### config.mk
export PLATFORM = ihp-sg13g2
export DESIGN_NAME = saturn_bus_prog_reader
export DESIGN_NICKNAME = d
export VERILOG_FILES = /design/src/rtl/saturn_bus_prog_reader_pkg.sv /design/src/rtl/saturn_bus_prog_reader_addr_tracker.sv /design/src/rtl/saturn_bus_prog_reader.sv
export SDC_FILE = /design/constraint.sdc
export NUM_CORES = 1
export LEC_CHECK = 0
export BUFFER_PORTS_ARGS = -buffer_cell sg13g2_buf_2
export CORE_UTILIZATION = 23
export DETAILED_ROUTE_END_ITERATION = 16
export GPL_ROUTABILITY_DRIVEN = 0
export HOLD_SLACK_MARGIN = 0.1
export PLACE_DENSITY = 0.39
export SKIP_CTS_REPAIR_TIMING = 1
export SLEW_MARGIN = 20
export SYNTH_ARGS = -nofsm -noshare
export SYNTH_HDL_FRONTEND = slang
export SYNTH_HIERARCHICAL = 1
export SYNTH_SLANG_ARGS = --single-unit
### constraint.sdc
create_clock -name i_clk -period 1.3 [get_ports i_clk]
set_clock_uncertainty 0.05 [all_clocks]
set_input_delay 0.13 -clock i_clk [delete_from_list [all_inputs] [get_ports i_clk]]
set_output_delay 0.13 -clock i_clk [all_outputs]
set_load 0.03 [all_outputs]
### src/rtl/saturn_bus_prog_reader_pkg.sv
`default_nettype none
// ---------------------------------------------------------------------------
// saturn_bus_prog_reader_pkg : bus command codes, controller states, defaults
// Rev 1.0
// ---------------------------------------------------------------------------
package saturn_bus_prog_reader_pkg;

  localparam logic [3:0] BUSCMD_PC_READ  = 4'h0;
  localparam logic [3:0] BUSCMD_DP_WRITE = 4'h1;
  localparam logic [3:0] BUSCMD_LOAD_PC  = 4'h4;
  localparam logic [3:0] BUSCMD_LOAD_DP  = 4'h5;

  localparam int DEF_ADDR_NIBBLES = 5;

  typedef enum logic [1:0] {
    ST_IDLE  = 2'd0,
    ST_WRITE = 2'd1,
    ST_READ  = 2'd2
  } bus_state_e;

  function automatic logic is_addr_load(input logic [3:0] code);
    return (code == BUSCMD_LOAD_PC) || (code == BUSCMD_LOAD_DP);
  endfunction

endpackage
`default_nettype wire

### src/rtl/saturn_bus_prog_reader_addr_tracker.sv
`default_nettype none
// ---------------------------------------------------------------------------
// saturn_bus_prog_reader_addr_tracker : follows LOAD_PC/LOAD_DP address
// nibbles, derives PC-read mode and flags commands that cut an address short.
// Rev 1.0
// ---------------------------------------------------------------------------
module saturn_bus_prog_reader_addr_tracker
  import saturn_bus_prog_reader_pkg::*;
#(
  parameter int ADDR_NIBBLES = DEF_ADDR_NIBBLES,
  parameter int CNT_W        = 3
) (
  input  logic       i_clk,
  input  logic       i_reset_n,
  input  logic       i_clk_en,
  input  logic       i_latch,
  input  logic [4:0] i_entry,
  output logic       o_pc_mode,
  output logic       o_error
);

  logic [CNT_W-1:0] addr_cnt_q, addr_cnt_d;
  logic             pc_pending_q, pc_pending_d;
  logic             pc_mode_q, pc_mode_d;
  logic             error_q, error_d;

  always_comb begin
    addr_cnt_d   = addr_cnt_q;
    pc_pending_d = pc_pending_q;
    pc_mode_d    = pc_mode_q;
    error_d      = error_q;
    if (i_latch) begin
      if (i_entry[4]) begin
        if (addr_cnt_q != '0) error_d = 1'b1;
        if (is_addr_load(i_entry[3:0])) begin
          addr_cnt_d   = CNT_W'(ADDR_NIBBLES);
          pc_pending_d = (i_entry[3:0] == BUSCMD_LOAD_PC);
          // A new PC address invalidates any read stream from the old PC;
          // LOAD_DP leaves the PC untouched, so PC-read mode survives it.
          if (i_entry[3:0] == BUSCMD_LOAD_PC) pc_mode_d = 1'b0;
        end else begin
          addr_cnt_d   = '0;
          pc_pending_d = 1'b0;
          pc_mode_d    = 1'b0;
        end
      end else if (addr_cnt_q != '0) begin
        addr_cnt_d = addr_cnt_q - CNT_W'(1);
        if ((addr_cnt_q == CNT_W'(1)) && pc_pending_q) begin
          pc_mode_d    = 1'b1;
          pc_pending_d = 1'b0;
        end
      end
    end
  end

  always_ff @(posedge i_clk or negedge i_reset_n) begin
    if (!i_reset_n) begin
      addr_cnt_q   <= '0;
      pc_pending_q <= 1'b0;
      pc_mode_q    <= 1'b0;
      error_q      <= 1'b0;
    end else if (i_clk_en) begin
      addr_cnt_q   <= addr_cnt_d;
      pc_pending_q <= pc_pending_d;
      pc_mode_q    <= pc_mode_d;
      error_q      <= error_d;
    end
  end

  assign o_pc_mode = pc_mode_q;
  assign o_error   = error_q;

endmodule
`default_nettype wire

### src/rtl/saturn_bus_prog_reader.sv
`default_nettype none
// ---------------------------------------------------------------------------
// saturn_bus_prog_reader : drains the bus-program queue onto the Saturn nibble
// bus, one nibble per 4-phase cycle, and issues PC reads when idle.
// Rev 1.0
// ---------------------------------------------------------------------------
module saturn_bus_prog_reader
  import saturn_bus_prog_reader_pkg::*;
#(
  parameter int PTR_W        = 5,
  parameter int ADDR_NIBBLES = DEF_ADDR_NIBBLES
) (
  input  logic             i_clk,
  input  logic             i_reset_n,
  input  logic             i_clk_en,
  input  logic [3:0]       i_phases,
  input  logic [4:0]       i_program_data,
  input  logic [PTR_W-1:0] i_program_address,
  output logic [PTR_W-1:0] o_program_address,
  input  logic             i_no_read,
  output logic [3:0]       o_bus_data,
  output logic             o_bus_cmd,
  output logic             o_bus_strobe,
  output logic             o_bus_drive,
  input  logic [3:0]       i_bus_data,
  output logic [3:0]       o_nibble,
  output logic             o_nibble_valid,
  output logic             o_bus_busy,
  output logic             o_error
);

  localparam int CNT_W = $clog2(ADDR_NIBBLES + 1);

  bus_state_e       state_q;
  logic [PTR_W-1:0] rd_ptr_q;
  logic [3:0]       bus_data_q;
  logic             bus_cmd_q;
  logic             bus_strobe_q;
  logic             bus_drive_q;
  logic [3:0]       nibble_q;
  logic             nibble_valid_q;
  logic             bus_busy_q;

  logic             empty;
  logic             latch_entry;
  logic             pc_mode;

  assign empty       = (rd_ptr_q == i_program_address);
  assign latch_entry = i_phases[0] && !empty;

  saturn_bus_prog_reader_addr_tracker #(
    .ADDR_NIBBLES (ADDR_NIBBLES),
    .CNT_W        (CNT_W)
  ) u_addr_tracker (
    .i_clk     (i_clk),
    .i_reset_n (i_reset_n),
    .i_clk_en  (i_clk_en),
    .i_latch   (latch_entry),
    .i_entry   (i_program_data),
    .o_pc_mode (pc_mode),
    .o_error   (o_error)
  );

  always_ff @(posedge i_clk or negedge i_reset_n) begin
    if (!i_reset_n) begin
      state_q        <= ST_IDLE;
      rd_ptr_q       <= '0;
      bus_data_q     <= 4'h0;
      bus_cmd_q      <= 1'b0;
      bus_strobe_q   <= 1'b0;
      bus_drive_q    <= 1'b0;
      nibble_q       <= 4'h0;
      nibble_valid_q <= 1'b0;
      bus_busy_q     <= 1'b0;
    end else if (i_clk_en) begin
      nibble_valid_q <= 1'b0;
      bus_busy_q     <= !empty || (state_q != ST_IDLE);

      if (i_phases[0]) begin
        if (!empty) begin
          bus_cmd_q   <= i_program_data[4];
          bus_data_q  <= i_program_data[3:0];
          bus_drive_q <= 1'b1;
          rd_ptr_q    <= rd_ptr_q + PTR_W'(1);
          state_q     <= ST_WRITE;
        end else if (pc_mode && !i_no_read) begin
          bus_drive_q <= 1'b0;
          bus_cmd_q   <= 1'b0;
          state_q     <= ST_READ;
        end else begin
          state_q     <= ST_IDLE;
        end
      end

      if (i_phases[1] && (state_q != ST_IDLE)) bus_strobe_q <= 1'b1;

      if (i_phases[2]) begin
        bus_strobe_q <= 1'b0;
        if (state_q == ST_READ) begin
          nibble_q       <= i_bus_data;
          nibble_valid_q <= 1'b1;
        end
      end

      if (i_phases[3]) begin
        state_q     <= ST_IDLE;
        bus_drive_q <= 1'b0;
      end
    end
  end

  assign o_program_address = rd_ptr_q;
  assign o_bus_data        = bus_data_q;
  assign o_bus_cmd         = bus_cmd_q;
  assign o_bus_strobe      = bus_strobe_q;
  assign o_bus_drive       = bus_drive_q;
  assign o_nibble          = nibble_q;
  assign o_nibble_valid    = nibble_valid_q;
  assign o_bus_busy        = bus_busy_q;

endmodule
`default_nettype wire
==> Word-level counts from Yosys, hierarchy flattened <==
Cells that the tools add are included.
{ "op_classes": {"add_sub_neg": 2, "n_mul": 0, "div_mod_pow": 0, "magnitude_cmp": 0, "eq_ne": 8, "n_shift": 0, "muxes": 25, "bitwise": 1, "reduce_logical": 24} }
{ "op_table": {"columns": ["operator", "count"], "rows": [
  ["2-to-1 mux 1 bit", 18],
  ["AND reduction 3 bit", 5],
  ["nonzero test 2 bit", 5],
  ["2-to-1 mux 3 bit", 3],
  ["== test 4 x 3 -> 1 bit (second input constant)", 2],
  ["2-to-1 mux 2 bit", 4],
  ["AND reduction 4 bit", 2],
  ["inequality test 3 x 2 -> 1 bit (second input constant)", 2],
  ["adder 5 x 1 -> 5 bit (second input constant)", 1],
  ["== test 5 bit", 1],
  ["AND reduction 5 bit", 1],
  ["logical AND 1 bit", 4],
  ["AND reduction 2 bit", 2],
  ["== test 3 x 1 -> 1 bit (second input constant)", 1],
  ["nonzero test 3 bit", 1],
  ["subtractor 3 x 1 -> 3 bit (second input constant)", 1],
  ["== test 2 bit (second input constant)", 1],
  ["logical NOT 1 bit", 2],
  ["logical OR 1 bit", 2],
  ["inequality test 2 x 1 -> 1 bit (second input constant)", 1],
  ["inverter 1 bit", 1]
]} }
{ "totals": {"ff_bits": 26, "latchBits": 0, "ram_bits": 0, "mem_bits_ro": 0, "in_bits": 22, "out_inout_bits": 19, "word_cells": 73, "n_memories": 0} }

==> Logic depth before layout (Yosys ltp) <==
Gate-level depths: netlist of the first run.
{ "depth": {"word_depth": 6, "ltp_mapped": 8, "ltp_nobuf": 7} }

==> By module <==
Netlist of the first run, hierarchy kept.
{ "modules_own_cells": {"columns": ["module", "instances", "cells_each", "area_each_um2", "seq_area_each_um2"], "rows": [
  ["saturn_bus_prog_reader", 1, 103, 1870.6, 979.8],
  ["saturn_bus_prog_reader_addr_tracker", 1, 41, 618.7, 293.9]
]} }

==> Worst setup path before layout of the first run <==
Ideal clock, no wire load.
{ "synth_path": {"path_kind": "flip-flop to flip-flop", "startpoint": "register rd_ptr_q[0] (netlist: o_program_address[0])", "endpoint": "register u_addr_tracker.pc_pending_q", "setup_ps": 119, "arrival_ps": 1242, "required_ps": 1131, "path_slack_ps": -111, "path_stages_with_launch": 9, "path_buffers": 1, "synth_period_minus_slack_ps": 1411, "path_cell_list": "dfrbpq_1 xor2_1 or2_1 buf_4 nor2_1 nor2b_1 and4_1 a221oi_1 a21o_1"} }
{ "synth_between": {"elab_chain_cells": 4} }
{ "synth_lines": {"columns": ["element", "line_no", "text"], "rows": [
  ["from (decl)", "saturn_bus_prog_reader.sv:35", "logic [PTR_W-1:0] rd_ptr_q;"],
  ["from (signal assigned)", "saturn_bus_prog_reader.sv:84", "rd_ptr_q <= rd_ptr_q + PTR_W'(1);"],
  ["== test 5 bit", "saturn_bus_prog_reader.sv:48", "assign empty = (rd_ptr_q == i_program_address);"],
  ["logical NOT 1 bit", null, null],
  ["logical AND 1 bit", "saturn_bus_prog_reader.sv:49", "assign latch_entry = i_phases[0] && !empty;"],
  ["net latch_entry", "saturn_bus_prog_reader.sv:45", "logic latch_entry;"],
  ["AND reduction 4 bit (no source line)", null, null],
  ["to (signal assigned)", "saturn_bus_prog_reader_addr_tracker.sv:64", "pc_pending_q <= pc_pending_d;"],
  ["to (decl)", "saturn_bus_prog_reader_addr_tracker.sv:23", "logic pc_pending_q, pc_pending_d;"]
]} }
The timed path passes the listed nets, and every way through them passes these cells.
A chain may end at the register's enable or synchronous reset.

==> Final worst setup path of the first run <==
{ "layout_path": {"startpoint": "register rd_ptr_q[2] (netlist: o_program_address[2])", "endpoint": "register u_addr_tracker.pc_pending_q"} }
The elaborated chain is that of the path after synthesis.

==> summary.txt, run 1 <==
Power and ir drop
  • Power Internal: 1680 uW
  • P_leak: 0.474 uW
  • VDD IR max: 0.00924 V
  • NetSw: 670 uW
  • Power share of the sequential group: 0.578
  • Sw frac: 0.285
  • P per Cell Area: 744 mW/mm^2
  • Pwr Total: 2350 uW
  • Clock share of power: 0.139
  • Gate power share: 0.284

Placed design
  • Detailed Place HPWL: 4530 um
  • Post-Place Cells: 190
  • Port bufs: 40

Final layout
  • Final std cells w/o fill: 211
  • Final core utilization: 0.299
  • # diodes: 0
  • Number of nets in the layout: 233
  • Storage element area: 0.00128 mm^2
  • Share of post-route cells with drive strength above 1: 0.261
  • Multi-input gate area: 0.00108 mm^2
  • Most frequent cells in the layout: buf_2, dfrbpq_1, o21ai_1
  • Commonest non-fill, non-tap cell in the layout: buf_2
  • Area growth syn-to-layout: 27.0%
  • FILL cells: 736

Clocking
  • TritonCTS buffer count: 5
  • Clk sinks: 26
  • Worst-Skew Late Latency: 200 ps
  • Clock-pin slew of the registers on the worst-case setup and hold paths: 50 ps
  • Clock Tree Root: buf_4
  • CTS tree: built
  • Clock buffer depth: 2
  • Level count of the clock H-tree: 2

Detailed routing
  • Initial DRC count: 101
  • Routed length per instance: 26.9 um
  • Routed wire length: 5680 um
  • Via count: 1233
  • DRC violations left: 0
  • Antenna viol nets, final: 0
  • DRT Pass-1 Iters: 4
  • Vias per cell: 5.84

Synth
  • Register area share after synthesis: 0.512
  • Post-synthesis register bit count: 26
  • Post-synthesis cell type count: 30
  • Mapped Cells: 144
  • Syn. warnings: 4
  • Avg Cell Area, Syn: 17.3 um^2
  • Mapped Nets: 166
  • Netlist Area Pre-Place: 0.00249 mm^2

Worst setup path
  • Setup CP Type: flip-flop to flip-flop
  • Worst endpoint required time: 1330 ps
  • Kind of end point of the critical path: flip-flop
  • Crit path max fanout: 7
  • Worst EP arrival: 1210 ps
  • Startpoint Class: flip-flop

Die
  • Total die area: 0.0193 mm^2
  • Die width: 139 um
  • Core Region: 0.0106 mm^2
  • # rows: 27
  • Initial Utilization: 0.235
  • Die Height: 139 um
  • Io pins: 41
  • Tap cell count: 0

Timing
  • Setup TNS: 0 ps
  • Fmax achieved: 0.851 GHz
  • Unrepaired setup endpoints after global routing: no
  • Max-fanout violation count: 0
  • Final setup violation count: 0
  • Slew headroom: 0.897
  • Worst hold slack: 122 ps
  • Period utilisation layout: 0.904
  • Post-route minimum period: 1180 ps
  • Max Slew Vio Count: 0
  • Worst Tran Pin Value: 258 ps
  • Final hold violation count: 0

Global routing
  • First-pass GRT wire length: 8750 um
  • Metal3 GRT Util: 0.0693
  • Largest net degree at the start of global routing: 9
  • Total grt overflow: 0
  • Busiest grt layer: Metal2
  • Metal2 track demand over resource: 0.0986
  • GRT Overall Usage: 0.0412
  • Vias in the first global route: 1266
  • GRT Metal4 Usage: 0
  • Initial antenna violation count: 0

Outcome
  • Status: complete, no violations

Run
  • Max-capacitance violation count: 0

Min path
  • Hold Path Class: primary input to flip-flop
## worst max-delay path: stages, from the launching register on
cell      delay (ps)
dfrbpq_2         230
xnor2_1          120
nand3_1          130
nor2_2            90
nor2b_2           70
and2_1           110
a221oi_1         170
a21o_1           100
## power groups by stage
stage | clock, uW | combinational, uW | sequential, uW
after CTS | 343 | 639 | 1360
after detailed placement | 0 | 638 | 1370
after global routing | 373 | 734 | 1380
after floorplan | 0 | 309 | 1490
final | 326 | 667 | 1360
after global placement | 0 | 635 | 1370
## cells in the mapped netlist, drive strengths merged
| master | instances | area [um^2] |
|---|---|---|
| mux2 | 8 | 145 |
| nor2b | 4 | 36.3 |
| a21o | 4 | 50.8 |
| buf | 6 | 87.1 |
| nor2 | 11 | 83.5 |
| nand2 | 7 | 50.8 |
| a221oi | 2 | 29.0 |
| and3 | 1 | 12.7 |
| o21ai | 17 | 154 |
| nand4 | 3 | 32.7 |
| and4 | 2 | 29.0 |
| nand3b | 2 | 25.4 |
| a22oi | 3 | 32.5 |
| dfrbpq | 26 | 1270 |
| nand2b | 2 | 18.1 |
| a21oi | 6 | 59.9 |
| xnor2 | 4 | 58.1 |
| or2 | 5 | 45.4 |
| nor3 | 5 | 52.6 |
| inv | 11 | 59.9 |
| nand3 | 7 | 63.5 |
| nor4 | 3 | 32.7 |
| and2 | 3 | 27.2 |
| xor2 | 2 | 29.0 |
## routing by layer
metal	share of wire	wire length [um]
Metal5	0	0
Metal4	0.015	84
Metal3	0.46	2630
Metal2	0.52	2960
## layout make-up
cell class | instances | share of cell area
Clock buffer | 5 | 0.0229
Clock inverter | 2 | 0.00344
Inverter | 11 | 0.0189
Multi-Input combinational cell | 101 | 0.340
Sequential cell | 26 | 0.406
Timing Repair Buffer | 66 | 0.209
## cell families after synthesis
group                     share of synthesized area
and+or+nand+nor                               0.205
AOI/OAI and AO/OA                             0.131
DFF                                           0.512
buffers and inverters                        0.0590
muxes                                        0.0583
xor gates and xnor gates                     0.0350
## registers in the layout, summed over array words and instances (netlist names)
| signal | flops |
|---|---|
| o_bus_busy | 1 |
| o_bus_cmd | 1 |
| o_bus_data | 4 |
| o_bus_drive | 1 |
| o_bus_strobe | 1 |
| o_nibble | 4 |
| o_nibble_valid | 1 |
| o_program_address | 5 |
| state_q | 2 |
| u_addr_tracker/addr_cnt_q | 3 |
| u_addr_tracker/o_error | 1 |
| u_addr_tracker/o_pc_mode | 1 |
| u_addr_tracker/pc_pending_q | 1 |
## stage by stage
step | setup WS [ps] | instance area, um^2
global placement | 83.9 | 2860
finish | 125 | 3160
floorplan | 2.45 | 2500
detailed placement | 5.05 | 2860
global route | 4.42 | 3160
CTS | -11.0 | 2940
## worst paths after layout
check                                  startpoint                          end  slack (ps)  depth (start not counted)
max in group asynchronous               i_reset_n                    o_bus_cmd         410                          3
max reg2reg                  o_program_address[2]  u_addr_tracker/pc_pending_q         120                          7
min in group asynchronous               i_reset_n                  o_bus_drive         470                          2
min                             i_program_data[3]                o_bus_data[3]         120                          2
min reg2reg                u_addr_tracker/o_error       u_addr_tracker/o_error         240                          2
max                          o_program_address[2]  u_addr_tracker/pc_pending_q         120                          7
Note: power is estimated with default switching activity, not from simulation.
==> run 2, diff against run 1 <==
Settings changed: CELL_PAD_IN_SITES_DETAIL_PLACEMENT from default to 0, CELL_PAD_IN_SITES_GLOBAL_PLACEMENT from default to 1, PLACE_DENSITY 0.39 to 0.48.
==> run 2 against run 1 <==
First-iteration DRC count decreased by 57%. Count of clock-buffer cells in the layout unchanged. Via count increased by 0.49%. Largest cell class unchanged.
==> summary.txt, run 2 (synthesis results as in run 1) <==
Global routing
  • Metal3 GRT Util: 0.0639 (-0.00546)
  • Busiest grt layer: Metal2
  • GRT Metal4 Usage: 0 (unchanged)
  • First-pass GRT wire length: 8420 um (-3.7%)
  • Total grt overflow: 0 (unchanged)
  • Initial antenna violation count: 0 (unchanged)
  • Metal2 track demand over resource: 0.0965 (-0.00217)
  • Largest net degree at the start of global routing: 9 (unchanged)
  • Vias in the first global route: 1260 (-0.47%)
  • GRT Overall Usage: 0.0391 (-0.00203)

Outcome
  • Status: complete, no violations

Worst setup path
  • Kind of end point of the critical path: flip-flop
  • Worst endpoint required time: 1310 ps (-20 ps)
  • Worst reg2reg path depth: 7 (unchanged)
  • Worst EP arrival: 1220 ps (about the same)
  • Buffers & Inverters on Critical Path: 0 (unchanged)
  • Setup CP Type: flip-flop to flip-flop
  • Crit path cell chain: xor2_1 -> or2_1 -> nor2_2 -> nor2b_2 -> and4_1 -> a21oi_1 -> nor3_1
  • Critical path's largest stage delay: 210 ps (-20 ps)
  • Slowest CP cell: dfrbpq_2
  • Crit path max fanout: 4 (-3)
  • Startpoint Class: flip-flop
  • Kind of cell adding the most delay to the critical path: simple AND/OR/NAND/NOR gates
  • Crit path depth: 7 (unchanged)

Clocking
  • Worst-Skew Late Latency: 190 ps (about the same)
  • Level count of the clock H-tree: 2 (unchanged)
  • TritonCTS buffer count: 5 (unchanged)
  • Clk sinks: 26 (unchanged)
  • CTS tree: built
  • Clock-pin slew of the registers on the worst-case setup and hold paths: 50 ps (about the same)
  • Clock buffer depth: 2 (unchanged)
  • Clock Tree Root: buf_4

Power and ir drop
  • P_leak: 0.476 uW (+0.33%)
  • Sw frac: 0.282 (-0.00281)
  • Gate power share: 0.280 (-0.004)
  • Clock share of power: 0.137 (-0.002)
  • P per Cell Area: 745 mW/mm^2 (+0.15%)
  • Power share of the sequential group: 0.582 (+0.004)
  • Pwr Total: 2330 uW (-0.89%)
  • VDD IR max: 0.00752 V (-19%)
  • Power Internal: 1670 uW (-0.50%)
  • NetSw: 658 uW (-1.9%)

Detailed routing
  • Via count: 1239 (+0.49%)
  • DRT Pass-1 Iters: 4 (unchanged)
  • Routed wire length: 5580 um (-1.7%)
  • Routed length per instance: 26.7 um (-0.73%)
  • Initial DRC count: 43 (-57%)
  • DRC violations left: 0 (unchanged)
  • Antenna viol nets, final: 0 (unchanged)
  • Vias per cell: 5.93 (+1.4%)

Timing
  • Period utilisation layout: 0.932 (+0.0283)
  • Final hold violation count: 0 (unchanged)
  • Slew headroom: 0.903 (+0.00556)
  • Max Slew Vio Count: 0 (unchanged)
  • Worst Tran Pin Value: 244 ps (-13.9 ps)
  • Final setup violation count: 0 (unchanged)
  • Unrepaired setup endpoints after global routing: no
  • Fmax achieved: 0.825 GHz (-3.0%)
  • Post-route minimum period: 1210 ps (+36.9 ps)
  • Final WS setup: 88.0 ps (-36.9 ps)
  • Max-fanout violation count: 0 (unchanged)

Final layout
  • Max FFs per register: 5 (unchanged)
  • # diodes: 0 (unchanged)
  • Number of nets in the layout: 231 (-0.86%)
  • Most frequent cells in the layout: buf_2, dfrbpq_1, o21ai_1
  • Final std cells w/o fill: 209 (-0.95%)
  • Commonest non-fill, non-tap cell in the layout: buf_2
  • Share of post-route cells with drive strength above 1: 0.263 (+0.00249)
  • Area growth syn-to-layout: 25.7%

Placed design
  • Post-Place Cells: 190 (unchanged)
  • Port bufs: 40 (unchanged)
  • Detailed Place HPWL: 4420 um (-2.5%)
  • Pre-CTS setup slack: 19.5 ps (+14.5 ps)

Die
  • Total die area: 0.0193 mm^2 (unchanged)
  • # rows: 27 (unchanged)
  • Initial Utilization: 0.235 (unchanged)
  • Die Height: 139 um (unchanged)
  • Die width: 139 um (unchanged)
  • Io pins: 41 (unchanged)
  • Core Region: 0.0106 mm^2 (unchanged)
  • Tap cell count: 0 (unchanged)

Run
  • Max-capacitance violation count: 0 (unchanged)

Min path
  • Hold Path Class: primary input to async pin
## run 2: cell types whose count changed in the layout (fill, tap and decap cells not counted)
cell,previous run,this run
dlygate4sd3_1,12,10
## run 2: power groups by stage
| stage | Clock (uW) | Combinational, uW | Sequential (uW) |
|---|---|---|---|
| 2_1_floorplan | 0 | 309 | 1490 |
| 3_3_place_gp | 0 | 631 | 1370 |
| 3_5_place_dp | 0 | 631 | 1380 |
| 4_1_cts | 339 | 635 | 1360 |
| 5_1_grt | 370 | 719 | 1370 |
| 6_report | 320 | 654 | 1360 |
## run 2: worst paths after layout
| check | from | to | slack, ps |
|---|---|---|---|
| max | o_program_address[4] | u_addr_tracker/o_pc_mode | 90 |
| min | i_reset_n | o_bus_data[3] | 120 |
| max reg2reg | o_program_address[4] | u_addr_tracker/o_pc_mode | 90 |
| min reg2reg | u_addr_tracker/o_error | u_addr_tracker/o_error | 240 |
| max in group asynchronous | i_reset_n | o_program_address[0] | 760 |
| min in group i_clk | i_program_data[3] | o_bus_data[3] | 120 |
## run 2: area by class of cell
class                           count  area, um^2
Inverter                           11        59.9
Fill cell                         740        7450
Sequential cell                    26        1280
Multi-Input combinational cell    101        1080
Clock inverter                      2        10.9
Timing Repair Buffer               64         628
Clock buffer                        5        72.6
## run 2: metrics by stage
stage | instance area [um^2] | hold slack, ps | util | TNS [ps]
3_3_place_gp | 2860 | 226 | 0.270 | 0
3_5_place_dp | 2860 | 228 | 0.270 | 0
5_1_grt | 3130 | 106 | 0.296 | 0
6_report | 3130 | 116 | 0.296 | 0
4_1_cts | 2940 | 25.7 | 0.278 | -9.08
2_1_floorplan | 2500 | 162 | - | 0
## run 2: per-layer routing
| metal | wire (um) | vias up | part of all wire |
|---|---|---|---|
| Metal5 | 0 | - | 0 |
| Metal4 | 63 | 0 | 0.011 |
| Metal2 | 3080 | 575 | 0.55 |
| Metal1 | - | 653 | - |
| Metal3 | 2440 | 11 | 0.44 |
==> run 3, diff against run 2 <==
Settings changed: ABC_AREA from default to 1, PLACE_DENSITY 0.48 to 0.49.
==> run 3 against run 2 <==
Register-to-register slack better by 30 ps. Synthesized area down 4.5%. Critical path depth up 6. Via count down 14%. Routed wire length down 14%. Cell count unchanged. Worst hold slack better by 4.2 ps. Clock power up 2%. Die area down 3.4%. Sequential share of layout area up 0.93 points. Sequential power up 4%. Count of clock-buffer cells in the layout unchanged. Largest cell class unchanged. Largest power group unchanged. Highest routed layer unchanged.
==> summary.txt, run 3 <==
Outcome
  • Status: complete, no violations

Die
  • Io pins: 41 (unchanged)
  • Core Region: 0.00995 mm^2 (-5.9%)
  • Die width: 137 um (-1.7%)
  • Initial Utilization: 0.239 (+0.00354)
  • Total die area: 0.0187 mm^2 (-3.4%)
  • Tap cell count: 0 (unchanged)
  • Die Height: 137 um (-1.7%)
  • # rows: 26 (-3.7%)

Synth
  • Mapped Cells: 145 (+0.69%)
  • Post-synthesis cell type count: 24 (-20%)
  • Post-synthesis register bit count: 26 (unchanged)
  • Netlist Area Pre-Place: 0.00238 mm^2 (-4.5%)
  • Mapped Nets: 167 (+0.60%)
  • Most frequent cells after synthesis: dfrbpq_1, nand2_1, inv_1, o21ai_1
  • Most numerous cell in the Yosys netlist: dfrbpq_1
  • Register area share after synthesis: 0.536 (+0.0242)
  • Top cell type's share of synthesized area: 0.536 (+0.0242)
  • Most area-hungry cell type in the Yosys netlist: dfrbpq_1
  • Top cells by area, synth: dfrbpq_1, nand2_1, o21ai_1
  • Syn. warnings: 4 (unchanged)
  • Avg Cell Area, Syn: 16.4 um^2 (-5.2%)
  • Synth Flop Type: dfrbpq_1

Clocking
  • CTS tree: built
  • Clock buffer depth: 2 (unchanged)
  • Clk sinks: 26 (unchanged)
  • Clock-pin slew of the registers on the worst-case setup and hold paths: 50 ps (about the same)
  • Clock Tree Root: buf_4
  • TritonCTS buffer count: 5 (unchanged)
  • Level count of the clock H-tree: 2 (unchanged)
  • Worst-Skew Late Latency: 190 ps (about the same)

Power and ir drop
  • VDD IR max: 0.00546 V (-27%)
  • P per Cell Area: 770 mW/mm^2 (+3.3%)
  • P_leak: 0.446 uW (-6.3%)

Detailed routing
  • Initial DRC count: 13 (-70%)
  • Metal4 wire len: 3 um (-95%)
  • Metal3 WL: 2090 um (-14%)
  • Metal2 wire length: 2720 um (-12%)
  • Routed wire length: 4810 um (-14%)
  • Antenna viol nets, final: 0 (unchanged)
  • Via count: 1061 (-14%)
  • Vias per cell: 5.08 (-14%)
  • Routed length per instance: 23.0 um (-14%)
  • DRC violations left: 0 (unchanged)
  • DRT Pass-1 Iters: 3 (-1)

Worst setup path
  • Worst endpoint required time: 1330 ps (+20 ps)
  • Kind of end point of the critical path: flip-flop
  • Setup CP Type: flip-flop to flip-flop
  • Crit path max fanout: 5 (+1)
  • Worst EP arrival: 1220 ps (about the same)
  • Startpoint Class: flip-flop

Timing
  • Max-fanout violation count: 0 (unchanged)
  • Final hold violation count: 0 (unchanged)
  • Final setup violation count: 0 (unchanged)
  • Setup TNS: 0 ps (unchanged)
  • Max Slew Vio Count: 0 (unchanged)
  • Slew headroom: 0.856 (-0.0472)
  • Period utilisation layout: 0.913 (-0.0196)
  • Worst Tran Pin Value: 362 ps (+118 ps)
  • Unrepaired setup endpoints after global routing: no
  • Post-route minimum period: 1190 ps (-25.5 ps)
  • Worst hold slack: 120 ps (+4.22 ps)
  • Fmax achieved: 0.843 GHz (+2.1%)

Run
  • Max-capacitance violation count: 0 (unchanged)

Global routing
  • Vias in the first global route: 1180 (-6.3%)
  • Total grt overflow: 0 (unchanged)
  • First-pass GRT wire length: 7290 um (-14%)
  • Initial antenna violation count: 0 (unchanged)
  • Largest net degree at the start of global routing: 9 (unchanged)
  • GRT Overall Usage: 0.0359 (-0.00319)

Final layout
  • # diodes: 0 (unchanged)
  • Max FFs per register: 5 (unchanged)
  • Number of nets in the layout: 231 (unchanged)
  • Area growth syn-to-layout: 28.4%
  • Final core utilization: 0.307 (+0.0108)
  • Commonest non-fill, non-tap cell in the layout: buf_2
  • Most frequent cells in the layout: buf_2, nand2_1, dfrbpq_1
  • Share of post-route cells with drive strength above 1: 0.316 (+0.0526)

Min path
  • Hold Path Class: primary input to flip-flop

Placed design
  • Port bufs: 40 (unchanged)
  • Detailed Place HPWL: 3840 um (-13%)
-- run 3: area by class of cell --
class / count / area, um^2
fill: 682 / 6900
multi-input combinational: 94 / 929
sequential: 26 / 1280
clock buffer: 5 / 72.6
inverter: 23 / 143
clock inverter: 2 / 10.9
timing repair buffer: 59 / 617
-- run 3: logic make-up (layout without fill, tap and decap cells) --
family                 after synthesis  count (layout)  share of synthesized area
AO/OA/AOI/OAI                       22              22                     0.0870
XOR/XNOR                            10              10                     0.0611
buffers and inverters               25              89                     0.0733
flip-flops                          26              26                      0.536
multiplexers                         4               4                     0.0305
AND/OR/NAND/NOR                     58              58                      0.212
-- run 3: through the flow --
stage	cells	instance area (um^2)	setup WS (ps)	total power [uW]
5_1_grt	209	3050	8.68	2480
2_1_floorplan	145	2380	117	1820
3_5_place_dp	190	2770	107	2020
3_3_place_gp	190	2770	142	2010
6_report	209	3050	114	2350
4_1_cts	197	2850	90.5	2350
-- run 3: worst paths after layout --
kind / from / to / slack [ps] / cells past startpoint
setup / recovery: o_program_address[1] / u_addr_tracker/o_pc_mode / 110 / 13
hold / removal: i_program_data[4] / o_bus_cmd / 120 / 3
setup reg to reg: o_program_address[1] / u_addr_tracker/o_pc_mode / 110 / 13
hold reg to reg: u_addr_tracker/o_error / u_addr_tracker/o_error / 240 / 1
max in group asynchronous: i_reset_n / o_bus_busy / 440 / 3
min in group asynchronous: i_reset_n / u_addr_tracker/addr_cnt_q[1] / 460 / 2
-- run 3: worst max-delay path, cell delays in order, from the launching register on --
cell and delay (ps):
dfrbpq_1 220, xnor2_1 110, nand2_1 50, nor2b_2 40
nand2_2 60, inv_1 50, nor2b_1 80, nand2_2 100
inv_2 40, nand2_2 50, nor2b_2 90, nand2_1 70
nand2_1 40, nand2_1 40
-- run 3: power by group --
group | switching, uW | internal (uW)
logic | 335 | 267
registers | 102 | 1320
clock network | 178 | 147
total | 615 | 1730
-- run 3: routing by layer --
metal | vias up | part of all wire | track usage
Metal2 | 454 | 0.56 | 0.0880
Metal3 | 2 | 0.43 | 0.0590
Metal4 | 0 | 0.00062 | 0
Metal1 | 605 | - | -
Metal5 | - | 0 | 0
